<file path="config.mk">
export PLATFORM = asap7
export DESIGN_NAME = prog_loader
export DESIGN_NICKNAME = d
export VERILOG_FILES = /design/src/rtl/prog_loader.sv
export SDC_FILE = /design/constraint.sdc
export NUM_CORES = 1
export LEC_CHECK = 0
export BUFFER_PORTS_ARGS = -buffer_cell BUFx2_ASAP7_75t_R
export CAP_MARGIN = 25
export CORE_UTILIZATION = 50
export CORNER = TC
export DETAILED_ROUTE_END_ITERATION = 16
export GPL_TIMING_DRIVEN = 0
export PLACE_DENSITY = 0.71
export SYNTH_ARGS = -nofsm -noshare
export SYNTH_HDL_FRONTEND = slang
export SYNTH_SLANG_ARGS = --single-unit
</file>
<file path="constraint.sdc">
# times in ps, capacitances in fF
create_clock -name clk -period 410 [get_ports clk]
set_input_delay 82 -clock clk [delete_from_list [all_inputs] [get_ports clk]]
set_output_delay 82 -clock clk [all_outputs]
set_load 1 [all_outputs]
</file>
<file path="src/rtl/prog_loader.sv">
// prog_loader: serial program loader feeding the program-memory write port.
// Stream: 16-bit word count N (MSB first), N instructions (MSB byte first),
// then one checksum byte equal to the mod-256 sum of header and payload bytes.
//
// state  | meaning
// IDLE   | out of reset, waiting for start
// HDR_HI | waiting for header high byte
// HDR_LO | waiting for header low byte, range-checks N
// DATA   | assembling bytes of the current instruction
// WRITE  | memory write cycle (mem_we high, rx_ready low)
// CSUM   | waiting for checksum byte
// DONE   | last load succeeded, processor released
// ERR    | last load failed, processor held
module prog_loader #(
  parameter int INSTR_WIDTH = 32,
  parameter int MEM_WIDTH   = 8
) (
  input  logic                   clk,
  input  logic                   rst_n,
  input  logic                   start_i,
  input  logic                   rx_valid_i,
  input  logic [7:0]             rx_data_i,
  output logic                   rx_ready_o,
  output logic                   mem_we_o,
  output logic [MEM_WIDTH-1:0]   mem_addr_o,
  output logic [INSTR_WIDTH-1:0] mem_data_o,
  output logic                   cpu_hold_o,
  output logic                   busy_o,
  output logic                   done_o,
  output logic                   error_o,
  output logic [MEM_WIDTH:0]     words_loaded_o
);

  localparam int BYTES = INSTR_WIDTH / 8;
  localparam int BCW   = (BYTES > 1) ? $clog2(BYTES) : 1;
  // Bytes held between beats: everything but the byte that completes a word.
  localparam int PW    = (BYTES > 1) ? (BYTES - 1) * 8 : 8;
  localparam logic [16:0]      DEPTH    = 17'(2 ** MEM_WIDTH);
  localparam logic [BCW-1:0]   LAST_BYTE = BCW'(BYTES - 1);
  localparam logic [MEM_WIDTH:0] ONE_W  = (MEM_WIDTH + 1)'(1);

  typedef enum logic [2:0] {
    S_IDLE, S_HDR_HI, S_HDR_LO, S_DATA, S_WRITE, S_CSUM, S_DONE, S_ERR
  } state_t;

  state_t                 state_q;
  logic [7:0]             hdr_hi_q;
  logic [16:0]            n_q;
  logic [BCW-1:0]         byte_cnt_q;
  logic [PW-1:0]          word_q;
  logic [7:0]             csum_q;
  logic                   mem_we_q;
  logic [MEM_WIDTH-1:0]   mem_addr_q;
  logic [INSTR_WIDTH-1:0] mem_data_q;
  logic                   cpu_hold_q;
  logic                   busy_q;
  logic                   done_q;
  logic                   error_q;
  logic [MEM_WIDTH:0]     words_q;

  logic                   take;
  logic [16:0]            n_d;
  logic [7:0]             csum_d;
  logic [INSTR_WIDTH-1:0] word_d;
  logic [PW-1:0]          word_keep;

  assign rx_ready_o = (state_q == S_HDR_HI) || (state_q == S_HDR_LO) ||
                      (state_q == S_DATA)   || (state_q == S_CSUM);
  assign take   = rx_valid_i && rx_ready_o;
  assign n_d    = {1'b0, hdr_hi_q, rx_data_i};
  assign csum_d = csum_q + rx_data_i;

  if (BYTES > 1) begin : g_multi
    assign word_d    = {word_q, rx_data_i};
    assign word_keep = word_d[PW-1:0];
  end else begin : g_single
    assign word_d    = rx_data_i;
    assign word_keep = rx_data_i;
  end

  // Single FSM: sequencing, byte assembly, memory write port and status flags.
  always_ff @(posedge clk or negedge rst_n) begin
    if (!rst_n) begin
      state_q    <= S_IDLE;
      hdr_hi_q   <= '0;
      n_q        <= '0;
      byte_cnt_q <= '0;
      word_q     <= '0;
      csum_q     <= '0;
      mem_we_q   <= 1'b0;
      mem_addr_q <= '0;
      mem_data_q <= '0;
      cpu_hold_q <= 1'b0;
      busy_q     <= 1'b0;
      done_q     <= 1'b0;
      error_q    <= 1'b0;
      words_q    <= '0;
    end else begin
      mem_we_q <= 1'b0;
      case (state_q)
        S_IDLE, S_DONE, S_ERR: begin
          if (start_i) begin
            state_q    <= S_HDR_HI;
            busy_q     <= 1'b1;
            cpu_hold_q <= 1'b1;
            done_q     <= 1'b0;
            error_q    <= 1'b0;
            words_q    <= '0;
            csum_q     <= '0;
          end
        end
        S_HDR_HI: begin
          if (take) begin
            hdr_hi_q <= rx_data_i;
            csum_q   <= csum_d;
            state_q  <= S_HDR_LO;
          end
        end
        S_HDR_LO: begin
          if (take) begin
            csum_q     <= csum_d;
            n_q        <= n_d;
            byte_cnt_q <= '0;
            if ((n_d == 17'd0) || (n_d > DEPTH)) begin
              state_q <= S_ERR;
              error_q <= 1'b1;
              busy_q  <= 1'b0;
            end else begin
              state_q <= S_DATA;
            end
          end
        end
        S_DATA: begin
          if (take) begin
            csum_q <= csum_d;
            word_q <= word_keep;
            if (byte_cnt_q == LAST_BYTE) begin
              state_q    <= S_WRITE;
              byte_cnt_q <= '0;
              mem_we_q   <= 1'b1;
              mem_addr_q <= words_q[MEM_WIDTH-1:0];
              mem_data_q <= word_d;
              words_q    <= words_q + ONE_W;
            end else begin
              byte_cnt_q <= byte_cnt_q + BCW'(1);
            end
          end
        end
        S_WRITE: begin
          // words_q already counts the word being written this cycle.
          state_q <= (17'(words_q) == n_q) ? S_CSUM : S_DATA;
        end
        S_CSUM: begin
          if (take) begin
            busy_q <= 1'b0;
            if (rx_data_i == csum_q) begin
              state_q    <= S_DONE;
              done_q     <= 1'b1;
              cpu_hold_q <= 1'b0;
            end else begin
              state_q <= S_ERR;
              error_q <= 1'b1;
            end
          end
        end
        default: state_q <= S_IDLE;
      endcase
    end
  end

  assign mem_we_o       = mem_we_q;
  assign mem_addr_o     = mem_addr_q;
  assign mem_data_o     = mem_data_q;
  assign cpu_hold_o     = cpu_hold_q;
  assign busy_o         = busy_q;
  assign done_o         = done_q;
  assign error_o        = error_q;
  assign words_loaded_o = words_q;

endmodule

</file>
==> out/metrics.cfg, run 1 <==
[sta]
setup_ws_ps=22.1
relSlewSlack=0.541
finClkSkew_ps=6.56
max_freq_mhz=2580
maxSlewViolCount=0
finalSetupViolCount=0
fin_crit_sh=0.946
final_hold_viol_count=0
setup-tns-final_ps=0
worst_pin_slew_ps=147
rsz0062_at_grt=no
period_minus_slack_ps=388

[hold_path]
min_path_type=in2async

[placement]
dp_cells=835
portBuffers=60
place.gp.congestion=0.552
dp_slack_ps=6.91
place_hpwl_microns=1170

[floorplan]
pin_count=67
fp-row-count=47
chipHeight_microns=15.0
coreArea_sq_um=164
dieArea_sq_um=225
die_w_microns=15.0
initial_core_util=0.515

[critical_path]
crit_path_max_fanout=9
crit_type=reg2reg
cp.arrival_ps=450
startpoint_type=register
critPathCaptureType=register
worstPathRequired_ps=472

[global_route]
grt_pass1_vias=5316
track_usage=0.0890
grt_overflow=0
grt_pass1_wl_microns=2590
grt_max_degree=48

[clocking]
postCtsResizedCells=0
cts.clk_slew.worst_paths_ps=14
clock_sinks=115
hold_buffers=0
cts_max_level=4
postCtsSetupBuffers=0
cts_made_buffers=17
cts_max_path_buffers=2
cts_root_buf=BUFx4
cts_tree=built
clk_latency_ps=84

[route]
drtAntennaViolNets=0
drt_iter0_drc=109
drc=0
wl_microns=1580
wire_per_inst_microns=1.82
vias=5665
drt_pre_antenna_iters=4
avgViaCountPerCell=6.53

[layout]
nFillCells=873
syn_to_final_growth_pct=21.8
final_util=0.627
seq_area_sq_um=43.6
multi_input_area_sq_um=34.9
stdcell_count=867
nets=773
drive_above_1_share=0.317
num_antenna_cells=0

[yosys]
synth_seq_cells=115
ys_types=37
synth_seq_area_share=0.517
avgSynthCellArea_sq_um=0.149
synth_area_leader_cell=DFFASRHQNx1
yosysWarnings=1
yosysTopAreaCellShare=0.517
ys_top_cells_by_area=DFFASRHQNx1 (52%), AO21x1 (4.8%), OA21x2 (4.5%)
synthesis.area_sq_um=84.3
synthCells=565

[flow_run]
cap_violations=0

[pwr]
p_leak_nw=69.5
vdd_drop_max_mv=4.19
power_density_mw_per_mm2=16800

[outcome]
status=finished clean

[registers in the layout (all words and copies together) (netlist names), 2 cells and up]
| signal | cells |
|---|---|
| mem_data_o | 32 |
| word_q | 24 |
| n_q | 16 |
| words_loaded_o | 9 |
| csum_q | 8 |
| hdr_hi_q | 8 |
| mem_addr_o | 8 |
| state_q | 3 |
| byte_cnt_q | 2 |
[worst max-delay path, cell delays in order, from the launching register on]
cell         delay, ps
DFFASRHQNx1         70
INVx2               26
OR4x2               60
AND2x4              29
OR5x1               64
OR5x1               68
OAI21x1             17
AND3x2              30
[area by class of cell]
cell class,instances,area share
multi-input combinational,340,0.340
inverter,79,0.0341
tap,94,0.0267
timing repair buffer,62,0.0501
clock inverter,8,0.00710
clock buffer,24,0.0461
tie,115,0.0490
buffer,30,0.0223
sequential,115,0.425
[power by group]
part	switching, W	internal (W)	total [W]
logic	0.000323	0.000361	0.000684
clock network	0.000148	0.000247	0.000395
registers	0.000112	0.000532	0.000644
[cell families after synthesis]
family                   count (synthesis)  share of synthesized area
AND/OR/NAND/NOR                        171                      0.185
AO/OA/AOI/OAI                          139                      0.174
flip-flops                             115                      0.517
buffers and inverters                  109                     0.0683
XOR/XNOR                                24                     0.0458
adder cells (fa/ha/maj)                  6                     0.0102
other                                    1                   0.000519
[per-stage QoR]
stage | hold slack, ps | instance area [sq um] | power [W]
after floorplan | 55.1 | 89.3 | 0.00119
after global placement | 57.0 | 96.4 | 0.00132
after detailed placement | 57.8 | 97.2 | 0.00133
after CTS | 18.8 | 103 | 0.00173
after global routing | 16.0 | 103 | 0.00178
final | 14.7 | 103 | 0.00172
[synthesized netlist by cell type]
cell	n
INVx2	2
BUFx2	28
AND3x1	22
AOI22x1	1
OR4x2	1
OAI22x1	3
OA222x2	1
AND5x1	1
XNOR2x1	1
NAND2x1	40
AND3x2	1
TIEHIx1	1
OAI21x1	8
AO22x1	3
AO221x1	3
OR4x1	4
AND2x2	35
BUFx6f	1
OR2x2	8
BUFx3	1
OA211x2	6
OA21x2	37
OR5x1	3
NOR2x1	28
MAJx2	5
AND4x1	7
NAND3x1	2
AO32x1	3
XNOR2x2	23
OR3x1	17
AO21x1	46
NOR3x1	1
INVx1	77
AOI21x1	28
FAx1	1
AND2x4	1
DFFASRHQNx1	115
[cells in the final DEF, fill, tap and decap left out, types with 2 or more instances in the layout]
cell type	instances
NAND3x1	2
BUFx3	3
INVx4	4
XNOR2x2	23
AND2x2	35
AO22x1	3
AO21x1	46
BUFx2	86
DFFASRHQNx1	115
INVx3	2
MAJx2	5
INVx6	2
AO32x1	3
TIEHIx1	115
OA211x2	6
OA21x2	37
BUFx10	21
NOR2x1	28
OR4x1	4
AND4x1	7
OR2x2	8
AO221x1	3
OAI22x1	3
BUFx8	2
NAND2x1	40
OR3x1	17
INVx1	76
AND3x1	22
OAI21x1	8
OR5x1	3
INVx2	3
AOI21x1	28
[layer usage]
metal  global-route usage  part of all wire  up-vias  wire length, microns
M1                      -                 -     2119                     -
M2                  0.205              0.38     3162                   594
M3                  0.176              0.50      337                   794
M4                 0.0309             0.096       47                   152
M5                 0.0249             0.025        0                    39
M6                      0                 0        0                     0
M7                      0                 0        -                     0
[worst paths after layout]
| path | startpoint | end | slack (ps) | depth (start not counted) |
|---|---|---|---|---|
| worst max-delay path | state_q[2]$_DFFE_PN0P_ | words_loaded_o[8]$_DFFE_PN0P_ | 22 | 7 |
| worst min-delay path | rst_n | csum_q[3]$_DFFE_PN0P_ | 15 | 1 |
| worst max register to register | state_q[2]$_DFFE_PN0P_ | words_loaded_o[8]$_DFFE_PN0P_ | 22 | 7 |
| worst min register to register | n_q[9]$_DFFE_PN0P_ | n_q[9]$_DFFE_PN0P_ | 57 | 1 |
| max in group asynchronous | rst_n | word_q[23]$_DFFE_PN0P_ | 286 | 2 |
| min in group clk | rx_valid_i | done_o$_DFFE_PN0P_ | 26 | 2 |
Note: power is estimated with default switching activity, not from simulation.
==> inputs of run 2 (changes only) <==
--- a/config.mk
+++ b/config.mk
@@ -5,6 +5,7 @@
 export SDC_FILE = /design/constraint.sdc
 export NUM_CORES = 1
 export LEC_CHECK = 0
+export ABC_AREA = 1
 export BUFFER_PORTS_ARGS = -buffer_cell BUFx2_ASAP7_75t_R
 export CAP_MARGIN = 25
 export CORE_UTILIZATION = 50
==> run 2 against run 1 <==
  * Global-route usage about the same
  * Routed wire length up 2.0%
  * Synthesized area up 4.6%
  * Sequential share of layout area down 1.7 points
  * Core utilization down 0.37 points
  * Clock power down 5.1%
  * First-iteration DRC count up 32%
  * Count of clock-buffer cells in the layout down 1
  * Register-to-register slack better by 66 ps
  * Power up 1.2%
  * Non-clock buffer count up 2
  * Largest cell class unchanged
  * Largest power group unchanged
==> out/metrics.cfg, run 2 <==
[critical_path]
startpoint_type=register
cp.arrival_ps=256  ; -194 ps
worstPathCellList=INVx3, NAND2x1, NAND2x2, BUFx2
crit_path_max_fanout=6  ; -3
crit_family=flip-flops
cp_num_buf_inv=2  ; +1
cp_slowest_cell=DFFASRHQNx1
critPathCaptureType=output pin
worstPathRequired_ps=328  ; -144 ps
crit_type=reg2out
slowest_delay_ps=83  ; +13 ps

[clocking]
postCtsResizedCells=0  ; unchanged
cts_made_buffers=17  ; unchanged
postCtsSetupBuffers=0  ; unchanged
clk_latency_ps=82  ; about the same
cts_max_level=4  ; unchanged
cts_root_buf=BUFx4
hold_buffers=0  ; unchanged
cts_tree=built
cts.clk_slew.worst_paths_ps=14  ; about the same
cts_max_path_buffers=2  ; unchanged
clock_sinks=115  ; unchanged

[layout]
drive_above_1_share=0.239  ; -0.0775
final_cell_mix=DFFASRHQNx1 (115), TIEHIx1 (115), INVx1 (96)
syn_to_final_growth_pct=21.2
nFillCells=878  ; +0.57%
num_antenna_cells=0  ; unchanged
nets=827  ; +7.0%
largest_reg_flops=32  ; unchanged

[yosys]
yosysWarnings=1  ; unchanged
synth_xor_area_frac=0.0527  ; +0.00691
yosysMostFrequentCell=DFFASRHQNx1
yosysTopAreaCellShare=0.494  ; -0.0227
synth_area_leader_cell=DFFASRHQNx1
async_reset_ff_frac=1.00  ; unchanged
synth_comb_area_leader=simple AND/OR/NAND/NOR gates
synthesis.area_sq_um=88.2  ; +4.6%
ys_types=32  ; -14%
synth_commonest_cells=DFFASRHQNx1 (115), INVx1 (96), NOR2x1 (90)
ys_top_cells_by_area=DFFASRHQNx1 (49%), NOR2x1 (8.9%), AO21x1 (8.3%)
synth_seq_cells=115  ; unchanged
synthCells=616  ; +9.0%
synth_seq_area_share=0.494  ; -0.0227
synth_simple_gate_area_share=0.197  ; +0.0124
avgSynthCellArea_sq_um=0.143  ; -4.1%
synthFlopType=DFFASRHQNx1
synthAdderAreaFrac=0.00231  ; -0.00789
synth-compound-area-share=0.171  ; -0.00267

[floorplan]
die_w_microns=15.3  ; +2.0%
initial_core_util=0.514  ; about the same
dieArea_sq_um=234  ; +4.0%
pin_count=67  ; unchanged
chipHeight_microns=15.3  ; +2.0%
fp-row-count=48  ; +2.1%
coreArea_sq_um=171  ; +4.7%

[hold_path]
min_path_type=in2async

[route]
wl_microns=1610  ; +2.0%
drt_iter0_drc=144  ; +32%
vias=5728  ; +1.1%
drtAntennaViolNets=0  ; unchanged
avgViaCountPerCell=6.21  ; -5.0%
wire_per_inst_microns=1.74  ; -4.2%
drc=0  ; unchanged
drt_pre_antenna_iters=4  ; unchanged

[flow_run]
cap_violations=0  ; unchanged

[global_route]
track_usage=0.0891  ; about the same
grt_pass1_wl_microns=2660  ; +2.6%
grt_pass1_vias=5516  ; +3.8%
grt_max_degree=47  ; -2.1%
grt_overflow=0  ; unchanged

[placement]
place_hpwl_microns=1210  ; +3.7%
portBuffers=63  ; +5.0%
dp_slack_ps=93.0  ; +86.1 ps
place.gp.congestion=0.566  ; +2.5%

[pwr]
p_leak_nw=72.0  ; +3.7%
power_density_mw_per_mm2=16300  ; -2.7%
vdd_drop_max_mv=4.77  ; +14%

[sta]
finalSetupViolCount=0  ; unchanged
maxSlewViolCount=0  ; unchanged
relSlewSlack=0.649  ; +0.108
finClkSkew_ps=5.07  ; -1.49 ps
max_freq_mhz=2960  ; +15%
period_minus_slack_ps=338  ; -49.5 ps
worst_pin_slew_ps=112  ; -34.5 ps
rsz0062_at_grt=no
final_hold_viol_count=0  ; unchanged
setup_ws_ps=71.6  ; +49.5 ps
setup-tns-final_ps=0  ; unchanged
fin_crit_sh=0.825  ; -0.121

[outcome]
status=finished clean

run 2: cell types whose count changed after synthesis, sizes merged, moves of 11 or more:
cell,previous run,this run
OAI21,8,27
XNOR2,24,13
OR3,17,3
AND2,36,10
NOR2,28,93
XOR2,0,16
INV,79,101
AOI21,28,13
OA21,37,16
AO21,46,87
run 2: logic make-up after synthesis:
logic type      after synthesis
flops                       115
simple gates                189
fa+ha+maj                     1
compound gates              151
buf+inv                     130
other cells                   1
xor+xnor                     29
run 2: stage by stage:
step	total power [W]	cells	instance area [sq um]	utilization	hold slack [ps]
2_1_floorplan	0.00123	730	93.2	-	54.6
3_3_place_gp	0.00136	889	101	0.587	56.4
3_5_place_dp	0.00138	891	101	0.592	56.9
4_1_cts	0.00175	923	107	0.623	11.1
5_1_grt	0.00181	923	107	0.623	8.56
6_report	0.00174	923	107	0.623	9.84
run 2: path summary, 6_finish.rpt:
| kind | startpoint | to | slack [ps] | cells past startpoint |
|---|---|---|---|---|
| max in group asynchronous | rst_n | hdr_hi_q[5]$_DFFE_PN0P_ | 263 | 3 |
| hold / removal | rst_n | mem_addr_o[4]$_DFFE_PN0P_ | 10 | 1 |
| setup reg to reg | state_q[2]$_DFFE_PN0P_ | mem_data_o[5]$_DFFE_PN0P_ | 88 | 8 |
| min in group clk | rx_data_i[7] | hdr_hi_q[7]$_DFFE_PN0P_ | 35 | 2 |
| setup / recovery | state_q[0]$_DFFE_PN0P_ | rx_ready_o | 72 | 4 |
| hold reg to reg | byte_cnt_q[1]$_DFFE_PN0P_ | byte_cnt_q[1]$_DFFE_PN0P_ | 56 | 1 |
run 2: per-layer routing:
metal | up-vias | wire (microns) | track usage
M7 | - | 0 | 0
M6 | 0 | 0 | 0
M5 | 0 | 42 | 0.0247
M4 | 45 | 135 | 0.0242
M3 | 278 | 811 | 0.181
M2 | 3199 | 621 | 0.207
M1 | 2206 | - | -
run 2: power breakdown:
| part | switching [W] | total (W) | internal [W] |
|---|---|---|---|
| registers | 0.000108 | 0.000634 | 0.000527 |
| clock network | 0.000145 | 0.000375 | 0.000229 |
| logic | 0.000381 | 0.000735 | 0.000353 |
run 2: final cells by class:
type,instances,area (sq um),area share
Sequential cell,115,43.6,0.408
Timing Repair Buffer,65,5.48,0.0513
Clock buffer,23,4.40,0.0412
Multi-Input combinational cell,370,37.3,0.349
Inverter,101,4.59,0.0430
Tap cell,96,2.80,0.0262
Tie cell,115,5.03,0.0471
Buffer,29,2.67,0.0250
Clock inverter,9,1.01,0.00941
==> inputs of run 3 (changes only) <==
--- a/config.mk
+++ b/config.mk
@@ -5,14 +5,14 @@
 export SDC_FILE = /design/constraint.sdc
 export NUM_CORES = 1
 export LEC_CHECK = 0
-export ABC_AREA = 1
+export ABC_AREA = 0
 export BUFFER_PORTS_ARGS = -buffer_cell BUFx2_ASAP7_75t_R
 export CAP_MARGIN = 25
 export CORE_UTILIZATION = 50
 export CORNER = TC
 export DETAILED_ROUTE_END_ITERATION = 16
 export GPL_TIMING_DRIVEN = 0
-export PLACE_DENSITY = 0.71
+export PLACE_DENSITY = 0.74
 export SYNTH_ARGS = -nofsm -noshare
 export SYNTH_HDL_FRONTEND = slang
 export SYNTH_SLANG_ARGS = --single-unit
==> constraint.sdc (replaced) <==
# times in ps, capacitances in fF
create_clock -name clk -period 288 [get_ports clk]
set_input_delay 57.6 -clock clk [delete_from_list [all_inputs] [get_ports clk]]
set_output_delay 57.6 -clock clk [all_outputs]
set_load 1 [all_outputs]
==> run 3 against run 2 <==
  * Non-clock buffer count is 46 higher
  * Global-route usage rose by 0.44 points
  * Clock power is 42% higher
  * Sequential power is 44% higher
  * Critical path depth increased by 4
  * Die area decreased by 3.8%
  * Via count is 4.7% higher
  * The flow now finishes with violations (setup timing)
==> out/metrics.cfg, run 3 (same netlist as run 1, synthesis figures left out) <==
[sta]
period_minus_slack_ps=341
setup_ws_ps=-52.9  ; -124 ps
finClkSkew_ps=5.02  ; -0.0586 ps
setup-tns-final_ps=-1027  ; -1027 ps
worst_pin_slew_ps=122  ; +9.73 ps
maxSlewViolCount=0  ; unchanged
final_hold_viol_count=0  ; unchanged
fin_crit_sh=1.18
max_freq_mhz=2930
hold_ws_ps=6.05  ; -3.79 ps
rsz0062_at_grt=yes
relSlewSlack=0.618  ; -0.0304
finalSetupViolCount=55  ; +55

[pwr]
p_leak_nw=82.5  ; +15%
vdd_drop_max_mv=6.26  ; +31%
power_density_mw_per_mm2=23700  ; +45%
power.total_w=0.00259  ; +49%

[clocking]
clock_sinks=115  ; unchanged
cts_max_level=4  ; unchanged
cts_root_buf=BUFx4
cts.clk_slew.worst_paths_ps=15  ; about the same
cts_max_path_buffers=2  ; unchanged
clk_latency_ps=83  ; about the same
cts_tree=built
cts_made_buffers=17  ; unchanged

[route]
wire_per_inst_microns=1.85  ; +6.1%
drtAntennaViolNets=0  ; unchanged
drc=0  ; unchanged
wl_microns=1690  ; +5.2%
avgViaCountPerCell=6.55  ; +5.6%
vias=5996  ; +4.7%
drt_pre_antenna_iters=4  ; unchanged
drt_iter0_drc=111  ; -23%

[hold_path]
min_path_type=in2reg
min_to=word_q[2]$_DFFE_PN0P_
holdPathStages=2
hold_start=rx_data_i[2]

[global_route]
track_usage=0.0934  ; +0.00438
grt_overflow=0  ; unchanged
grt_max_degree=47  ; unchanged
grt_pass1_wl_microns=2730  ; +2.6%
grt_pass1_vias=5636  ; +2.2%

[critical_path]
cp.arrival_ps=404  ; +148 ps
crit_path_max_fanout=4  ; -2
crit_type=reg2reg
critPathCaptureType=register
rr_endpoint=words_loaded_o[8]$_DFFE_PN0P_
reg2reg_depth=8  ; unchanged
r2r-start=state_q[2]$_DFFE_PN0P_
startpoint_type=register
r2r_setup_slack_ps=-53  ; -141 ps
worstPathRequired_ps=351  ; +23 ps

[outcome]
status=finished, violations left
violations=setup timing

[placement]
place.gp.congestion=0.559  ; -1.1%
place_hpwl_microns=1170  ; -3.2%
portBuffers=60  ; -4.8%
dp_slack_ps=-87.9  ; -181 ps

[layout]
num_antenna_cells=0  ; unchanged
final_util=0.667  ; +0.0441
final_cell_mix=DFFASRHQNx1 (115), TIEHIx1 (115), INVx1 (71)
nFillCells=832  ; -5.2%
syn_to_final_growth_pct=29.6
drive_above_1_share=0.371  ; +0.132
nets=821  ; -0.73%
largest_reg_flops=32  ; unchanged

[flow_run]
cap_violations=0  ; unchanged

[floorplan]
die_w_microns=15.0  ; -1.9%
initial_core_util=0.515  ; about the same
pin_count=67  ; unchanged
coreArea_sq_um=164  ; -4.5%
fp-row-count=47  ; -2.1%
chipHeight_microns=15.0  ; -1.9%
dieArea_sq_um=225  ; -3.8%

run 3: per-stage QoR:
stage | cells | instance area, sq um
after floorplan | 679 | 89.5
after global placement | 833 | 96.7
after detailed placement | 835 | 97.4
after CTS | 900 | 107
after global routing | 915 | 109
final | 915 | 109
run 3: layout make-up:
| type | count | area (sq um) | share of cell area |
|---|---|---|---|
| buffer | 29 | 3.72 | 0.0340 |
| clock buffer | 20 | 3.98 | 0.0364 |
| clock inverter | 12 | 1.37 | 0.0125 |
| inverter | 79 | 3.66 | 0.0335 |
| multi-input combinational | 340 | 35.3 | 0.323 |
| sequential | 115 | 43.6 | 0.399 |
| tap | 94 | 2.74 | 0.0251 |
| tie | 115 | 5.03 | 0.0460 |
| timing repair buffer | 111 | 9.90 | 0.0906 |
run 3: how the worst max path moves through the flow:
stage / startpoint / to / slack [ps] / depth (start not counted)
after floorplan: state_q[1]$_DFFE_PN0P_ / words_loaded_o[8]$_DFFE_PN0P_ / -63 / 7
after global placement: state_q[2]$_DFFE_PN0P_ / words_loaded_o[8]$_DFFE_PN0P_ / -83 / 7
after detailed placement: state_q[2]$_DFFE_PN0P_ / words_loaded_o[8]$_DFFE_PN0P_ / -88 / 7
after CTS: state_q[1]$_DFFE_PN0P_ / words_loaded_o[8]$_DFFE_PN0P_ / -50 / 7
after global routing: state_q[2]$_DFFE_PN0P_ / words_loaded_o[8]$_DFFE_PN0P_ / -60 / 8
final: state_q[2]$_DFFE_PN0P_ / words_loaded_o[8]$_DFFE_PN0P_ / -53 / 8
run 3: layer usage:
metal,GRT usage,wire length [microns]
M7,0,0
M2,0.213,615
M4,0.0316,162
M5,0.0260,44
M6,0,0
M3,0.188,871
run 3: critical path, cell delays in order, from the launching register on:
cell,delay (ps)
DFFASRHQNx1,68
BUFx3,28
OR2x2,26
OA21x2,21
AND2x4,21
OR5x1,44
OR5x1,63
OAI21x1,18
AND3x2,29
run 3: power by group:
group	internal, W	leakage, nW	switching, W
clock	0.000309	7.36	0.000225
combinational	0.000632	55.3	0.000515
sequential	0.000757	19.9	0.000155
run 3: repair_timing:
action,in CTS,in global routing
hold endpoints to repair,32,3
hold buffers,2,1
gates resized for setup,44,32
pin swaps,19,14
gates cloned,0,1
endpoints found under the setup margin,70,81
setup buffers,31,14
